## src/rtl/ui_text_pkg.sv

```systemverilog
// Shared definitions for the UI ASCII-stream interface.
package ui_text_pkg;

  localparam logic [7:0] ASCII_SPACE = 8'h20;
  localparam logic [7:0] ASCII_NUL   = 8'h00;

  typedef enum logic [1:0] {
    ST_IDLE = 2'd0,
    ST_SCAN = 2'd1,
    ST_SEND = 2'd2,
    ST_GAP  = 2'd3
  } sender_state_e;

endpackage

```

## src/rtl/ui_text_trim_len.sv

```systemverilog
// Trimmed length of a packed string: 1 + index of the last non-pad character,
// or 1 when the whole string is padding so the sink still receives one blank.
module ui_text_trim_len
  import ui_text_pkg::*;
#(
  parameter int         MAX_CHARS = 16,
  parameter logic [7:0] PAD_CHAR  = ASCII_SPACE
) (
  input  logic [8*MAX_CHARS-1:0]         string_i,
  output logic [$clog2(MAX_CHARS+1)-1:0] len_o
);
  localparam int LW = $clog2(MAX_CHARS + 1);

  // Later characters override earlier ones, so the last non-pad wins.
  always_comb begin
    len_o = LW'(1);
    for (int i = 0; i < MAX_CHARS; i++) begin
      if (string_i[8*(MAX_CHARS-1-i) +: 8] != PAD_CHAR) begin
        len_o = LW'(i + 1);
      end
    end
  end

endmodule

```

## src/rtl/ui_text_sender.sv

```systemverilog
// Streams a latched, pad-trimmed string byte-by-byte to the LCD text scroller,
// framed by ascii_data_ready and followed by a fixed ready-low gap.
//
//   state | meaning
//   IDLE  | waiting for start; done pulses here after a message
//   SCAN  | trim length computed, first character launched
//   SEND  | remaining characters streamed, one per cycle
//   GAP   | ready held low for GAP_CYCLES so the sink closes its frame
module ui_text_sender
  import ui_text_pkg::*;
#(
  parameter int         MAX_CHARS  = 16,
  parameter int         GAP_CYCLES = 4,
  parameter logic [7:0] PAD_CHAR   = ASCII_SPACE
) (
  input  logic                           clk,
  input  logic                           reset_n,
  input  logic [8*MAX_CHARS-1:0]         string_in,
  input  logic                           start,
  input  logic                           abort,
  output logic [7:0]                     ascii_data,
  output logic                           ascii_data_ready,
  output logic                           busy,
  output logic                           done,
  output logic [$clog2(MAX_CHARS+1)-1:0] msg_len
);
  localparam int LW = $clog2(MAX_CHARS + 1);
  localparam int GW = $clog2(GAP_CYCLES + 1);
  localparam int SW = 8 * MAX_CHARS;

  sender_state_e state_q, state_d;
  logic [SW-1:0] hold_q, hold_d;
  logic [LW-1:0] idx_q, idx_d;
  logic [LW-1:0] msg_len_q, msg_len_d;
  logic [LW-1:0] trim_len;
  logic [GW-1:0] gap_q, gap_d;
  logic [7:0]    data_q, data_d;
  logic          ready_q, ready_d;
  logic          busy_q, busy_d;
  logic          done_q, done_d;

  ui_text_trim_len #(
    .MAX_CHARS(MAX_CHARS),
    .PAD_CHAR (PAD_CHAR)
  ) u_trim (
    .string_i(hold_q),
    .len_o   (trim_len)
  );

  // The holding register shifts left as characters go out, so the next
  // character is always in the top byte.
  always_comb begin
    state_d   = state_q;
    hold_d    = hold_q;
    idx_d     = idx_q;
    msg_len_d = msg_len_q;
    gap_d     = gap_q;
    data_d    = data_q;
    ready_d   = ready_q;
    busy_d    = busy_q;
    done_d    = 1'b0;
    case (state_q)
      ST_IDLE: begin
        if (start) begin
          hold_d  = string_in;
          busy_d  = 1'b1;
          state_d = ST_SCAN;
        end
      end
      ST_SCAN: begin
        msg_len_d = trim_len;
        gap_d     = GW'(GAP_CYCLES - 1);
        if (abort) begin
          state_d = ST_GAP;
        end else begin
          data_d  = hold_q[SW-1 -: 8];
          hold_d  = hold_q << 8;
          ready_d = 1'b1;
          idx_d   = LW'(1);
          state_d = ST_SEND;
        end
      end
      ST_SEND: begin
        gap_d = GW'(GAP_CYCLES - 1);
        if (abort || (idx_q == msg_len_q)) begin
          ready_d = 1'b0;
          data_d  = PAD_CHAR;
          state_d = ST_GAP;
        end else begin
          data_d = hold_q[SW-1 -: 8];
          hold_d = hold_q << 8;
          idx_d  = idx_q + 1'b1;
        end
      end
      ST_GAP: begin
        if (gap_q == '0) begin
          busy_d  = 1'b0;
          done_d  = 1'b1;
          state_d = ST_IDLE;
        end else begin
          gap_d = gap_q - 1'b1;
        end
      end
      default: state_d = ST_IDLE;
    endcase
  end

  always_ff @(posedge clk or negedge reset_n) begin
    if (!reset_n) begin
      state_q   <= ST_IDLE;
      hold_q    <= '0;
      idx_q     <= '0;
      msg_len_q <= '0;
      gap_q     <= '0;
      data_q    <= PAD_CHAR;
      ready_q   <= 1'b0;
      busy_q    <= 1'b0;
      done_q    <= 1'b0;
    end else begin
      state_q   <= state_d;
      hold_q    <= hold_d;
      idx_q     <= idx_d;
      msg_len_q <= msg_len_d;
      gap_q     <= gap_d;
      data_q    <= data_d;
      ready_q   <= ready_d;
      busy_q    <= busy_d;
      done_q    <= done_d;
    end
  end

  assign ascii_data       = data_q;
  assign ascii_data_ready = ready_q;
  assign busy             = busy_q;
  assign done             = done_q;
  assign msg_len          = msg_len_q;

endmodule

```

## config.mk

```make
export PLATFORM = ihp-sg13g2
export DESIGN_NAME = ui_text_sender
export DESIGN_NICKNAME = d
export VERILOG_FILES = /design/src/rtl/ui_text_pkg.sv /design/src/rtl/ui_text_trim_len.sv /design/src/rtl/ui_text_sender.sv
export SDC_FILE = /design/constraint.sdc
export NUM_CORES = 1
export LEC_CHECK = 0
export ABC_CLOCK_PERIOD_IN_PS = 3400
export BUFFER_PORTS_ARGS = -buffer_cell sg13g2_buf_2
export CAP_MARGIN = 0
export CORE_ASPECT_RATIO = 0.6
export CORE_MARGIN = 24
export CORE_UTILIZATION = 35
export DETAILED_ROUTE_END_ITERATION = 10
export GPL_ROUTABILITY_DRIVEN = 0
export GPL_TIMING_DRIVEN = 0
export RECOVER_POWER = 25
export SKIP_CTS_REPAIR_TIMING = 1
export SLEW_MARGIN = 30
export SYNTH_ARGS = -nofsm -noshare
export SYNTH_HDL_FRONTEND = slang
export SYNTH_SLANG_ARGS = --single-unit
```

## constraint.sdc

```tcl
create_clock -name clk -period 3.4 [get_ports clk]
set_clock_uncertainty 0.1 [all_clocks]
set_input_delay 0.68 -clock clk [delete_from_list [all_inputs] [get_ports clk]]
set_output_delay 0.68 -clock clk [all_outputs]
set_load 0.02 [all_outputs]
```

# Word-level counts from Yosys, hierarchy flattened
# Index checks and enable logic that the tools add are counted.
# totals
register_bits	154
inputBits	132
out_inout_bits	16
wordCells	91
# op_classes
n_addsub	2
eq_ne	25
mux	40
reduce_logical	15
# op_table
cell	n
2-to-1 mux 128 bit	3
one-hot mux 128 bit (3 select lines)	1
!= test 8 x 6 -> 1 bit (second input constant)	15
2-to-1 mux 4 bit	8
2-to-1 mux 8 bit	2
one-hot mux 8 bit (2 select lines)	1
2-to-1 mux 3 bit	5
2-to-1 mux 5 bit	3
!= test 2 bit (second input constant)	6
AND reduction 3 bit	4
2-to-1 mux 2 bit	5
one-hot mux 5 bit (2 select lines)	1
one-hot mux 2 bit (4 select lines)	1
2-to-1 mux 1 bit	7
one-hot mux 3 bit (2 select lines)	1
nonzero test 2 bit	3
adder 5 x 1 -> 5 bit (second input constant)	1
equality test 5 bit	1
equality test 2 bit (second input constant)	2
one-hot mux 1 bit (2 select lines)	2
AND reduction 2 bit	2
AND reduction 4 bit	1
logical NOT 3 bit	1
nonzero test 3 bit	1
5 further kinds	5

# Logic depth before layout (Yosys ltp)
# Gate-level depths: netlist of the first run.
# logic_depth
word_depth	16
depth_mapped	11
depth_no_buf	6

# Hierarchy
# From an unflattened synthesis of the first run, not the netlist that was laid out.
# unflattened
hier_cells	650
hier_area_um2	14910.7
# by_module_without_submodules
mod	instances	cells_each	area_each_um2	seq_area_each_um2
ui_text_sender	1	561	14072.4	7544.3
ui_text_trim_len	1	89	838.3	0.0

# Worst setup path after synthesis of the first run
# OpenSTA, ideal clock, no wires.
# synth_timing
kind	input to register
startpoint	input port abort
endpoint	register hold_q[80]
setup_ps	123
t_arrival_ps	1321
required_time_ps	3177
setup_slack_ps	1857
path_stages	9
n_path_buf	3
path_cell_list	inv_1 nand2_1 a21oi_1 a21o_1 buf_8 buf_16 buf_8 nor2_2 a21oi_1
# synth_via
elab_chain_cells	3
word_cells_on_any_way	4
cone_classes	2 x eq/ne; 2 x reduce/logical
# synth_rtl
item	line	text
start: declaration	ui_text_sender.sv:20	input logic abort,
logical OR 1 bit	ui_text_sender.sv:85	if (abort || (idx_q == msg_len_q)) begin
!= test 2 bit (no line)	-	
AND reduction 4 bit (no line) *	-	
end signal: assignment	ui_text_sender.sv:121	hold_q <= hold_d;
end: declaration	ui_text_sender.sv:32	logic [SW-1:0] hold_q, hold_d;
# Every way passes the cells marked *; elsewhere a longest branch is shown, timed or not.
# A chain may end at the register's enable or synchronous reset.

# Worst setup path in the final report of the first run
# layout_timing
startpoint	register idx_q[1]
endpoint	register hold_q[117]
# layout_via
elab_chain_cells	4
# layout_rtl
item	line	text
start: declaration	ui_text_sender.sv:33	logic [LW-1:0] idx_q, idx_d;
start signal: assignment	ui_text_sender.sv:122	idx_q <= idx_d;
equality test 5 bit	ui_text_sender.sv:85	
logical OR 1 bit	ui_text_sender.sv:85	
!= test 2 bit (no line)	-	
AND reduction 4 bit (no line)	-	
# Every way passes these cells.

==> impl_metrics.tcl, run 1 <==
set metrics [dict create \
    crit_arrival_ns 2.40 \
    tightest_slew_ns 0.5502 \
    grt_overflow 0 \
    violations "max-fanout violations" \
    clk_pin_slew_ns 0.03 \
    synth-seq-cells 154 \
    yosys_warnings 1 \
    wl_metal2_um 17960 \
    h-tree-depth 5 \
    fin_crit_sh_pct 66.46 \
    cts_tree "built" \
    drive_gt1_share_pct 24.09 \
    n_antenna_cell 0 \
    cts_buffers 49 \
    rows 41 \
    wl_metal3_um 19900 \
    die_y_um 207.6 \
    grt.busiest_layer "Metal2" \
    grt.metal3_usage_pct 14.61 \
    final_nets 1315 \
    drtIter0Drc 360 \
    p_per_area_mw_per_mm2 489.0 \
    fp.coreArea_mm2 0.04121 \
    first_pass_iters 4 \
    status "finished, violations left" \
    power_leakage_nw 1556 \
    fp.dieW_um 313.9 \
    cts.sinks 154 \
    antenna_found_initial 0 \
    place_area_mm2 0.01679 \
    taps 0 \
    vdd_drop_max_mv 3.800 \
    p_total_mw 8.952 \
    dp_worst_setup_slack_ns 0.8097 \
    worst_setup_path_end_kind "flip-flop" \
    yosysUniqueCellTypes 32 \
    crit_type "flip-flop to flip-flop" \
    finalWirelength_um 38400 \
    fin_util_pct 44.42 \
    hp-class "flip-flop to flip-flop" \
    areaGrowthSynthToFinish_pct 23.26 \
    grt_pass1_vias 7865 \
    syn_area_mm2 0.01485 \
    clk_latency_ns 0.38 \
    use_metal4_pct 0 \
    grt_use_total_pct 7.828 \
    vias 7072 \
    critPathMaxFanout 8 \
    wl_per_cell_um 32.35 \
    post-route-drc-count 0 \
    max_freq_ghz 0.4426 \
    period_needed_ns 2.260 \
    die_area_mm2 0.06516 \
    start_kind "flip-flop" \
    final-max-slew-violation-count 0 \
    syn_inst 901 \
    grt_start_max_net_pins 17 \
    slew-limit-headroom_pct 78.06 \
    rsz0062_at_grt "false" \
    initial_utilization_pct 36.04 \
    fillers 2517 \
    postRouteAntennaNets 0 \
    grtUsagemetal2_pct 16.88 \
    port_buffers 147 \
    design_area_mm2 0.01831 \
    clock_path_buffers 3 \
    crit_required_ns 3.54 \
    drv_cap 0 \
    grt_pass1_wl_um 57300 \
    setup_violations 0 \
    io_pins 148 \
    fin_ws_ns 1.140 \
    final-hold-violation-count 0 \
    wl_metal4_um 534 \
    fin_setup_tns_ns 0 \
    hpwl_um 31210 \
    drv_fanout 1 \
    viasPerCell 5.958 \
    synthesis.nets 1033 \
    syn_avg_cell_area_um2 16.48 \
    ys_seq_area_share_pct 50.80 \
    clock_tree.root_cell "buf_8" \
]
critical path, stage by stage, from the launching register on:
cell	delay, ns
dfrbpq_1	0.16
buf_1	0.14
xnor2_1	0.12
nand3_1	0.07
or2_1	0.08
buf_1	0.13
a21o_1	0.15
buf_8	0.10
buf_16	0.07
buf_1	0.43
buf_8	0.20
buf_1	0.23
nor2_2	0.06
a21oi_1	0.09
cell usage after synthesis, drive strengths merged:
| library cell | instances | area, um^2 |
|---|---|---|
| mux2 | 13 | 235.9 |
| a21o | 5 | 63.50 |
| or3 | 2 | 25.40 |
| a221oi | 1 | 14.52 |
| nor2 | 158 | 1328 |
| nor2b | 92 | 834.6 |
| a22oi | 14 | 151.9 |
| o21ai | 34 | 308.4 |
| inv | 43 | 235.9 |
| and3 | 2 | 25.40 |
| xnor2 | 7 | 101.6 |
| or4 | 1 | 14.52 |
| nor3 | 3 | 34.47 |
| nand4 | 14 | 152.4 |
| nor4 | 19 | 206.8 |
| buf | 62 | 1094 |
| dfrbpq | 154 | 7544 |
| nand2b | 3 | 32.66 |
| or2 | 3 | 27.22 |
| and2 | 5 | 45.36 |
| nand2 | 24 | 177.8 |
| a21oi | 227 | 2059 |
| nand3 | 15 | 136.1 |
placed cells by master (no fill, tap or decap), types with 20 or more instances in the layout:
cell      synthesis  final
a21oi_1         227    227
dfrbpq_1        154    154
buf_2             3    149
buf_1            23    110
nor2_1          108    108
nor2b_1          92     92
buf_8            28     60
nor2_2           50     50
inv_1            42     48
o21ai_1          34     34
nand2_1          23     23
buf_16            4     20
logic make-up after synthesis:
kind of cell	after synthesis	share of synthesized area, %
AO/OA/AOI/OAI	281	17.49
XOR/XNOR	7	0.6842
buffers and inverters	105	8.956
flip-flops	154	50.80
multiplexers	13	1.588
AND/OR/NAND/NOR	341	20.48
registers in the layout (all words and copies together) (netlist names):
register,count
hold_q,128
ascii_data,8
state_q,2
ascii_data_ready,1
idx_q,5
busy,1
gap_q,3
done,1
msg_len,5
cell type report:
class                   count  area, um^2  share of cell area, %
flip-flops and latches    154        7544                  41.21
multi-input cells         642        5977                  32.65
inverters                  43       235.9                  1.289
clock inverters             6       32.66                 0.1784
repair buffers            231        1943                  10.62
clock buffers              49        1504                  8.217
plain buffers              62        1069                  5.838
where the power goes:
group,internal (mW),switching [mW]
Clock,1.40,0.632
Sequential,3.64,0.406
Combinational,1.33,1.54
per-stage QoR:
| step | hold WS, ns | instances |
|---|---|---|
| floorplan | 0.1756 | 901 |
| global placement | 0.1885 | 1048 |
| detailed placement | 0.1898 | 1132 |
| CTS | 0.1983 | 1187 |
| global route | 0.2125 | 1187 |
| finish | 0.1958 | 1187 |
metal layers:
metal   vias to the layer above  share of wire, %
Metal4                        2               1.4
Metal5                        -             0.021
Metal2                     3230                47
Metal3                       82                52
Metal1                     3758                 -
final timing paths:
path / to / from / cells after the start / slack (ns)
min reg2reg: hold_q[123]$_DFFE_PN0P_ / hold_q[123]$_DFFE_PN0P_ / 2 / 0.20
min in group asynchronous: hold_q[94]$_DFFE_PN0P_ / reset_n / 3 / 0.76
min: hold_q[123]$_DFFE_PN0P_ / hold_q[123]$_DFFE_PN0P_ / 2 / 0.20
max reg2reg: hold_q[117]$_DFFE_PN0P_ / idx_q[1]$_DFFE_PN0P_ / 13 / 1.14
max: hold_q[117]$_DFFE_PN0P_ / idx_q[1]$_DFFE_PN0P_ / 13 / 1.14
max in group asynchronous: hold_q[45]$_DFFE_PN0P_ / reset_n / 6 / 1.53
Power figures use the tool's default switching activity.
==> run 2, diff against run 1 <==
- ABC_AREA: default -> 1
- ABC_CLOCK_PERIOD_IN_PS: 3400 -> 1900
- clock period: 3.4 -> 1.9 ns (I/O delays scaled with it)
==> impl_metrics.tcl, run 2 <==
set metrics [dict create \
    grt_use_total_pct 7.426 \
    slew-limit-headroom_pct 88.35 \
    synth_compound_area_share_pct 16.74 \
    clk_pin_slew_ns 0.03 \
    cts.sinks 154 \
    cts_tree "built" \
    fp.coreArea_mm2 0.04290 \
    rsz0062_at_grt "false" \
    rrSetupSlack_ns 0.1 \
    fin_setup_tns_ns 0 \
    syn_inst 1032 \
    yosys_warnings 1 \
    fillers 2645 \
    drtIter0Drc 342 \
    rows 42 \
    drv_fanout 1 \
    clk_latency_ns 0.37 \
    synth-main-ff-cell "dfrbpq_1" \
    finalWirelength_um 38350 \
    drv_cap 0 \
    largest_register "hold_q" \
    grt_overflow 0 \
    synth_top_cell_by_area "dfrbpq_1" \
    vdd_drop_max_mv 21.03 \
    h-tree-depth 5 \
    synth_comb_area_leader "simple AND/OR/NAND/NOR gates" \
    cts_buffers 49 \
    final_nets 1449 \
    crit_required_ns 2.03 \
    syn_avg_cell_area_um2 14.90 \
    power_leakage_nw 1625 \
    worst_setup_path_end_kind "flip-flop" \
    die_area_mm2 0.06703 \
    post-route-drc-count 0 \
    wl_per_cell_um 29.03 \
    yosys.area_share.simple_pct 19.33 \
    clock_tree.root_cell "buf_8" \
    grt_start_max_net_pins 17 \
    p_per_area_mw_per_mm2 976.7 \
    grt_pass1_wl_um 57200 \
    vias 7519 \
    crit_family "buffers and inverters" \
    areaGrowthSynthToFinish_pct 23.18 \
    layout_common_cells "292 x nand2_1, 266 x o21ai_1, 169 x buf_2" \
    status "finished, violations left" \
    setup_violations 0 \
    io_pins 148 \
    antenna_found_initial 0 \
    yosysMostFrequentCell "nand2_1" \
    tightest_slew_ns 0.2921 \
    swShare_pct 32.35 \
    clock_path_buffers 3 \
    synthesis.nets 1164 \
    fin_crit_sh_pct 94.92 \
    viasPerCell 5.692 \
    crit_arrival_ns 1.93 \
    p_comb_share_pct 42.6 \
    crit_type "flip-flop to flip-flop" \
    first_pass_iters 4 \
    fin_ws_ns 0.09656 \
    netlist_top_cells_count "292 x nand2_1, 266 x o21ai_1, 154 x dfrbpq_1" \
    cp_cell_sequence "inv_1 -> a22oi_1 -> nand3_1 -> o21ai_1 -> nand2_2 -> inv_2 -> nor3_2 -> buf_8 -> buf_16 -> buf_2 -> buf_8 -> buf_1 -> o21ai_1" \
    die_y_um 210.4 \
    dp_worst_setup_slack_ns -0.4803 \
    yosysUniqueCellTypes 27 \
    yosys.area_share.xor_xnor_pct 0 \
    p_int_mw 12.52 \
    violations "max-fanout violations" \
    p_seq_share_pct 37.6 \
    final-max-slew-violation-count 0 \
    hp-class "primary input to flip-flop" \
    taps 0 \
    syn_area_mm2 0.01538 \
    final_common_cell "nand2_1" \
    initial_utilization_pct 35.85 \
    critPathMaxFanout 8 \
    largest_register_ffs 128 \
    p_total_mw 18.50 \
    postRouteAntennaNets 0 \
    port_buffers 147 \
    max_freq_ghz 0.5545 \
    slowest_stage "dfrbpq_1" \
    hpwl_um 30720 \
    fp.dieW_um 318.6 \
    period_needed_ns 1.803 \
    clockPowerShare_pct 19.8 \
    final-hold-violation-count 0 \
    synth.area.top_cells "dfrbpq_1 49%, o21ai_1 16%, nand2_1 14%" \
    synth_top_area_share_pct 49.05 \
    drive_gt1_share_pct 20.36 \
    ys_seq_area_share_pct 49.05 \
    n_antenna_cell 0 \
    start_kind "flip-flop" \
    synth-seq-cells 154 \
    hold_ws_ns 0.06405 \
    switchingPower_mw 5.985 \
    critPathBufInv 7 \
    crit_path_max_incr_delay_ns 0.22 \
    synthMuxAreaShare_pct 0 \
    grt_pass1_vias 8339 \
]
[run 2: layer usage]
layer	wire length, um	up-vias	GRT usage (%)
Metal5	0	-	0
Metal3	20030	87	14.35
Metal4	523	0	0.04429
Metal1	-	4014	-
Metal2	17800	3418	15.33
[run 2: power by group through the flow]
stage / combinational (mW) / clock [mW] / sequential (mW)
3_5_place_dp: 7.91 / 0 / 6.98
6_report: 7.89 / 3.66 / 6.95
3_3_place_gp: 7.16 / 0 / 6.99
5_1_grt: 8.71 / 3.84 / 7.03
4_1_cts: 7.97 / 3.69 / 6.95
2_1_floorplan: 5.44 / 0 / 6.95
[run 2: final cells by class]
class / count / area (um^2) / area share, %
flip-flops and latches: 154 / 7544 / 39.82
plain buffers: 57 / 1417 / 7.479
multi-input cells: 665 / 5548 / 29.29
clock buffers: 49 / 1504 / 7.939
repair buffers: 234 / 2029 / 10.71
clock inverters: 6 / 32.66 / 0.1724
inverters: 156 / 870.9 / 4.597
[run 2: logic make-up after synthesis]
| family | count (synthesis) |
|---|---|
| AO/OA/AOI/OAI | 282 |
| buffers and inverters | 213 |
| flip-flops | 154 |
| AND/OR/NAND/NOR | 383 |
[run 2: worst reg2reg max path, delay by kind of cell, from the launching register on]
family	cells	stage delay, ns
buffers and inverters	7	0.73
AOI/OAI and AO/OA	3	0.39
and+or+nand+nor	3	0.24
DFF	1	0.22
[run 2: per-stage QoR]
| stage | utilization [%] | instance area (um^2) | instances |
|---|---|---|---|
| after floorplan | - | 15380 | 1032 |
| after global placement | 38.96 | 16710 | 1179 |
| after detailed placement | 40.41 | 17340 | 1265 |
| after CTS | 43.99 | 18880 | 1320 |
| after global routing | 44.16 | 18950 | 1321 |
| final | 44.16 | 18950 | 1321 |
[run 2: final timing paths]
check                                       startpoint                            to  cells after the start
worst max-delay path            msg_len[3]$_DFFE_PN0P_        hold_q[17]$_DFFE_PN0P_                     13
max in group asynchronous                      reset_n        hold_q[55]$_DFFE_PN0P_                      6
worst min register to register    gap_q[2]$_DFFE_PN0P_          gap_q[2]$_DFFE_PN0P_                      2
worst max register to register  msg_len[3]$_DFFE_PN0P_        hold_q[17]$_DFFE_PN0P_                     13
worst min-delay path                             abort  ascii_data_ready$_DFFE_PN0P_                      2
min in group asynchronous                      reset_n     ascii_data[7]$_DFFE_PN0P_                      3
